[config.mk]
export PLATFORM = ihp-sg13g2
export DESIGN_NAME = sccb_cam_config
export DESIGN_NICKNAME = d
export VERILOG_FILES = /design/src/rtl/sccb_cam_config.sv
export SDC_FILE = /design/constraint.sdc
export NUM_CORES = 1
export LEC_CHECK = 0
export BUFFER_PORTS_ARGS = -buffer_cell sg13g2_buf_2
export CAP_MARGIN = 20
export CORE_AREA = 20 20 121 124
export DETAILED_ROUTE_END_ITERATION = 6
export DIE_AREA = 0 0 141 144
export GPL_TIMING_DRIVEN = 0
export PLACE_DENSITY = 0.86
export SYNTH_ARGS = -nofsm -noshare
export SYNTH_HDL_FRONTEND = slang
export SYNTH_SLANG_ARGS = --single-unit
export TNS_END_PERCENT = 5
[constraint.sdc]
create_clock -name CLK -period 3.35 [get_ports CLK]
set_clock_uncertainty 0.15 [all_clocks]
set_input_delay 0.335 -clock CLK [delete_from_list [all_inputs] [get_ports CLK]]
set_output_delay 0.335 -clock CLK [all_outputs]
set_load 0.1 [all_outputs]
[src/rtl/sccb_cam_config.sv]
`default_nettype none
//============================================================================
// Module   : sccb_cam_config
// Purpose  : Camera register configuration sequencer. After START it waits
//            a power-up delay, then walks a synchronous register ROM of
//            {reg_addr, value} words. Each entry becomes one SCCB 3-phase
//            write (device address, register address, value). The run ends
//            on a 16'hFFFF entry or after NUM_REGS entries.
// Ports    : CLK      - single clock, rising edge
//            RST_N    - synchronous active-low reset
//            START    - single-cycle run request (honoured in IDLE/FIN)
//            ROM_ADDR - table index to the external synchronous ROM
//            ROM_DATA - {reg_addr, value}, valid one cycle after ROM_ADDR
//            SCL/SDA  - registered SCCB clock/data, idle high
//            BUSY     - configuration run in progress
//            DONE     - run complete, held until next START
// Revision : 1.0 - initial release
//============================================================================
module sccb_cam_config #(
    parameter int         CLK_DIV  = 250,     // CLK cycles per quarter-bit, >= 2
    parameter logic [7:0] DEV_ADDR = 8'h42,
    parameter int         NUM_REGS = 256,     // >= 2
    parameter int         PWR_WAIT = 100000,  // >= 1
    parameter int         GAP_Q    = 8        // >= 1
) (
    input  logic                        CLK,
    input  logic                        RST_N,
    input  logic                        START,
    output logic [$clog2(NUM_REGS)-1:0] ROM_ADDR,
    input  logic [15:0]                 ROM_DATA,
    output logic                        SCL,
    output logic                        SDA,
    output logic                        BUSY,
    output logic                        DONE
);

    localparam int c_addrW = $clog2(NUM_REGS);
    localparam int c_divW  = $clog2(CLK_DIV);
    localparam int c_pwrW  = $clog2(PWR_WAIT + 1);
    localparam int c_cntW  = (c_divW > c_pwrW) ? c_divW : c_pwrW;
    localparam int c_qW    = (GAP_Q > 4) ? $clog2(GAP_Q) : 2;

    typedef enum logic [2:0] {
        S_IDLE   = 3'd0,
        S_PWR    = 3'd1,
        S_FETCH  = 3'd2,
        S_STARTC = 3'd3,
        S_BITS   = 3'd4,
        S_STOPC  = 3'd5,
        S_GAP    = 3'd6,
        S_FIN    = 3'd7
    } state_t;

    state_t              r_state;
    state_t              w_stateNext;
    logic [c_cntW-1:0]   r_cnt;       // PWR/FETCH cycle count, or quarter divider
    logic [c_qW-1:0]     r_quarter;   // quarter index within the current phase
    logic [4:0]          r_bitCnt;    // bit index 0..26 while in BITS
    logic [26:0]         r_shift;
    logic [c_addrW-1:0]  r_romAddr;
    logic                r_scl;
    logic                r_sda;
    logic                w_sclNext;
    logic                w_sdaNext;
    logic                w_tick;
    logic                w_q3;
    logic                w_gapLast;
    logic                w_lastEntry;
    logic                w_quarterState;

    assign w_tick         = (r_cnt == c_cntW'(CLK_DIV - 1));
    assign w_q3           = (r_quarter == c_qW'(3));
    assign w_gapLast      = (r_quarter == c_qW'(GAP_Q - 1));
    assign w_lastEntry    = (r_romAddr == c_addrW'(NUM_REGS - 1));
    assign w_quarterState = (r_state == S_STARTC) || (r_state == S_BITS) ||
                            (r_state == S_STOPC)  || (r_state == S_GAP);

    // Next state and next bus levels. Bus levels are decoded from the
    // current state/quarter and registered, so the pins trail the state
    // register by one cycle uniformly and never glitch.
    always_comb begin
        w_stateNext = r_state;
        w_sclNext   = 1'b1;
        w_sdaNext   = 1'b1;
        case (r_state)
            S_IDLE, S_FIN: begin
                if (START) w_stateNext = S_PWR;
            end
            S_PWR: begin
                if (r_cnt == c_cntW'(PWR_WAIT - 1)) w_stateNext = S_FETCH;
            end
            S_FETCH: begin
                // Second FETCH cycle: ROM output now reflects ROM_ADDR.
                if (r_cnt == c_cntW'(1))
                    w_stateNext = (ROM_DATA == 16'hFFFF) ? S_FIN : S_STARTC;
            end
            S_STARTC: begin
                // (1,1),(1,0),(0,0),(0,0): SDA falls while SCL high.
                w_sclNext = ~r_quarter[1];
                w_sdaNext = (r_quarter == '0);
                if (w_tick && w_q3) w_stateNext = S_BITS;
            end
            S_BITS: begin
                w_sclNext = r_quarter[1];
                w_sdaNext = r_shift[26];
                if (w_tick && w_q3 && (r_bitCnt == 5'd26)) w_stateNext = S_STOPC;
            end
            S_STOPC: begin
                // (0,0),(1,0),(1,1),(1,1): SDA rises while SCL high.
                w_sclNext = (r_quarter != '0);
                w_sdaNext = r_quarter[1];
                if (w_tick && w_q3) w_stateNext = S_GAP;
            end
            S_GAP: begin
                if (w_tick && w_gapLast) w_stateNext = w_lastEntry ? S_FIN : S_FETCH;
            end
            default: w_stateNext = S_IDLE;
        endcase
    end

    always_ff @(posedge CLK) begin
        if (!RST_N) r_state <= S_IDLE;
        else        r_state <= w_stateNext;
    end

    always_ff @(posedge CLK) begin
        if (!RST_N) begin
            r_cnt     <= '0;
            r_quarter <= '0;
            r_bitCnt  <= '0;
            r_shift   <= '0;
            r_romAddr <= '0;
            r_scl     <= 1'b1;
            r_sda     <= 1'b1;
        end else begin
            r_scl <= w_sclNext;
            r_sda <= w_sdaNext;

            // All counters restart on every state entry.
            if (w_stateNext != r_state) begin
                r_cnt     <= '0;
                r_quarter <= '0;
                r_bitCnt  <= '0;
            end else if (w_quarterState) begin
                if (w_tick) begin
                    r_cnt <= '0;
                    if ((r_state == S_BITS) && w_q3) begin
                        r_quarter <= '0;
                        r_bitCnt  <= r_bitCnt + 5'd1;
                        r_shift   <= {r_shift[25:0], 1'b1};
                    end else begin
                        r_quarter <= r_quarter + c_qW'(1);
                    end
                end else begin
                    r_cnt <= r_cnt + c_cntW'(1);
                end
            end else if ((r_state == S_PWR) || (r_state == S_FETCH)) begin
                r_cnt <= r_cnt + c_cntW'(1);
            end

            if (((r_state == S_IDLE) || (r_state == S_FIN)) && START)
                r_romAddr <= '0;

            // Each phase ends with its don't-care bit driven high.
            if ((r_state == S_FETCH) && (w_stateNext == S_STARTC))
                r_shift <= {DEV_ADDR, 1'b1, ROM_DATA[15:8], 1'b1, ROM_DATA[7:0], 1'b1};

            // Incrementing past the last index wraps to 0 and ends the run.
            if ((r_state == S_GAP) && (w_stateNext != S_GAP))
                r_romAddr <= w_lastEntry ? '0 : r_romAddr + c_addrW'(1);
        end
    end

    assign ROM_ADDR = r_romAddr;
    assign SCL      = r_scl;
    assign SDA      = r_sda;
    assign BUSY     = (r_state != S_IDLE) && (r_state != S_FIN);
    assign DONE     = (r_state == S_FIN);

endmodule
`default_nettype wire

==> metrics.txt <==
vias post-DR 3,120; vias in the first global route 3,059; Comb power frac 3.0%; Die Y-Extent 144 um; Post-CTS Resized 0; sequential power share 61.5%; final core utilization 77.53%; slowest stage cell on the critical path nor4_2; crit-path max cell delay 340 ps; Final Hold Violating Endpoints 0; Worst Setup End Kind flip-flop; Crit Path Max Fanout 8; final instance area 7680 um2; FP Rows 26; Clock power frac 35.5%; most numerous cell in the Yosys netlist dfrbpq_1; Power Density 222.0 nW/um2; Crit. Startpoint r_cnt[9]; Warnings, synthesis 1; area leader, netlist dfrbpq_1; Core Box Area 9907 um2; Avg WL per Cell 22.18 um; P_leak 179.2 nW; Layout area overhead 20.84%; starting DRC count in detailed routing 202; crit share post-route 76.37%; Crit path max-delay family simple AND/OR/NAND/NOR gates; clk buf depth 2; maximum VDD drop 0.003475 V; starting density of the core 64.16%; die width 141 um; most area-consuming cells after synthesis dfrbpq_1 (50%), nand2_1 (5.6%), nor2_1 (4.3%), a21oi_1 (4.0%), xor2_1 (3.9%); drt via density 5.909; Worst Path Arrival 2610 ps; clk root buf buf_4; Post-synth top cells dfrbpq_1 (65), nand2_1 (49), nor2_1 (38); Port Buffers 29; switching power 268.3 uW; max-fanout violation count 1; Netlist Area Pre-Place 6356 um2; post-synthesis instance total 386; Crit Path Class reg2reg; fmax 390.9 MHz; final WL 11,710 um; Synth Register Bits 65; DR WL Metal3 4581 um; CTS HTree Levels 4; Layout fillers 422; Metal4 Wirelength 779 um; global-route total usage across every layer 8.210%; switch share 15.73%; final worst slack 791.6 ps; sequential fraction of the synthesis area 50.11%; CTS tree built; outcome complete, but fails checks; Max-Cap Viols 0; Reg clk slew, reported paths 30 ps; R2R setup slack 790 ps; Slew @ Worst Pin 421.1 ps; slew margin rel. 83.21%; CTS Sinks 65; die area 20,300 um2; DP Area 7207 um2; Final Max Tran Viols 0; Setup Buffers After CTS 0; Internal 1.437 mW; Avg Cell Area, Syn 16.47 um2; startpoint types flip-flop; final setup fails 0; clock latency on the worst-skew pair 340 ps; Layout Nets 534; Metal2 WL 6310 um; share of layout cells above drive strength 1 11.74%; Sum Neg Setup Slack 0 ps; Ant. Diodes 0; first-pass GRT wire length 18,960 um; RSZ-0062 raised after global routing false; library cells used by synthesis 34; Top FF cell, synth dfrbpq_1; CP bufs+invs 3; pre-CTS setup slack 895.6 ps; CTS Buf Count 17; drt first pass iters 4; IO Pins 31; Multi-input gate area 2954 um2; HP Class in2reg; antenna violations before repair 0; WP depth 10; failing checks max-fanout violations; Reg-to-Reg Start r_cnt[9]; Final min period 2558 ps; Reg-to-Reg End r_shift[15]; cts hold-fix bufs 0; largest net degree at the start of global routing 17; worst-path cell chain nor4_2 -> nand3_1 -> nor4_2 -> mux2_2 -> nor4_2 -> buf_1 -> buf_1 -> buf_1 -> a22oi_1 -> a21oi_1; Required @ worst endpoint 3410 ps; cells on worst reg2reg path 10; DRC Markers 0; Yosys top cell area share 50.11%; tap cells 0; CP Capture Point r_shift[15]; Seq. cell area 3184 um2; GRT Residual Overflow 0; DP Wirelength 8683 um; Total Power 1.705 mW; GP Congestion 0.4856; post-route ant nets 0
-- layout by cell type (no fill, tap or decap), types with 14 or more instances in the layout --
cell type / netlist / layout
a21oi_1: 28 / 28
a22oi_1: 19 / 19
buf_1: 12 / 29
buf_2: 2 / 31
buf_8: 1 / 17
dfrbpq_1: 65 / 65
inv_1: 7 / 22
nand2_1: 49 / 49
nand3_1: 14 / 14
nor2_1: 38 / 38
nor3_1: 19 / 19
o21ai_1: 22 / 22
tiehi: 1 / 65
xor2_1: 17 / 17
-- registers in the layout, indices dropped and copies added (netlist names) --
name,cells
r_cnt,17
r_state,3
SDA,1
r_bitCnt,5
r_quarter,3
r_shift,27
SCL,1
ROM_ADDR,8
-- area by class of cell --
type	count	share of cell area, %
Buffer	18	2.244
Tie cell	65	6.142
Multi-Input combinational cell	295	38.46
Clock inverter	15	1.063
Timing Repair Buffer	46	5.032
Clock buffer	17	5.103
Inverter	7	0.4961
Sequential cell	65	41.46
-- tightest hold or removal path: stages --
cell and delay (ps):
buf_1 70, o21ai_1 50, nor2_1 30
-- worst min-delay path by stage --
stage	slack (ps)	to	cells after the start	startpoint
finish	30	r_shift[9]	3	RST_N
global route	30	r_shift[9]	3	RST_N
global placement	130	r_shift[4]	2	r_shift[4]
detailed placement	140	r_shift[4]	2	r_shift[4]
CTS	20	r_shift[9]	3	RST_N
floorplan	120	r_shift[0]	2	r_shift[0]
-- stage by stage --
stage / hold WS [ps] / std cells
2_1_floorplan: 120.5 / 450
3_3_place_gp: 132.0 / 479
3_5_place_dp: 139.3 / 496
4_1_cts: 24.86 / 528
5_1_grt: 32.69 / 528
6_report: 33.92 / 528
-- metal layers --
layer   up-vias  share of wire (%)  track usage [%]
Metal1     1611                  -                -
Metal4        4                6.7           0.2462
Metal5        -               0.33                0
Metal3      150                 39            11.52
Metal2     1355                 54            22.29
-- logic make-up (layout without fill, tap and decap cells) --
| logic type | count (synthesis) | count (layout) | synth area share, % |
|---|---|---|---|
| XOR/XNOR | 28 | 28 | 6.395 |
| multiplexers | 5 | 5 | 1.456 |
| flip-flops | 65 | 65 | 50.11 |
| buffers and inverters | 25 | 103 | 3.312 |
| AO/OA/AOI/OAI | 75 | 75 | 11.67 |
| other | 1 | 65 | 0.1142 |
| AND/OR/NAND/NOR | 187 | 187 | 26.95 |
-- power groups by stage --
stage / sequential (mW) / combinational, mW / clock [mW]
floorplan: 1.06 / 0.0307 / 0
global placement: 1.06 / 0.0459 / 0
detailed placement: 1.06 / 0.0485 / 0
CTS: 1.05 / 0.0489 / 0.613
global route: 1.05 / 0.0558 / 0.644
finish: 1.05 / 0.0507 / 0.605
Note: power is estimated with default switching activity, not from simulation.
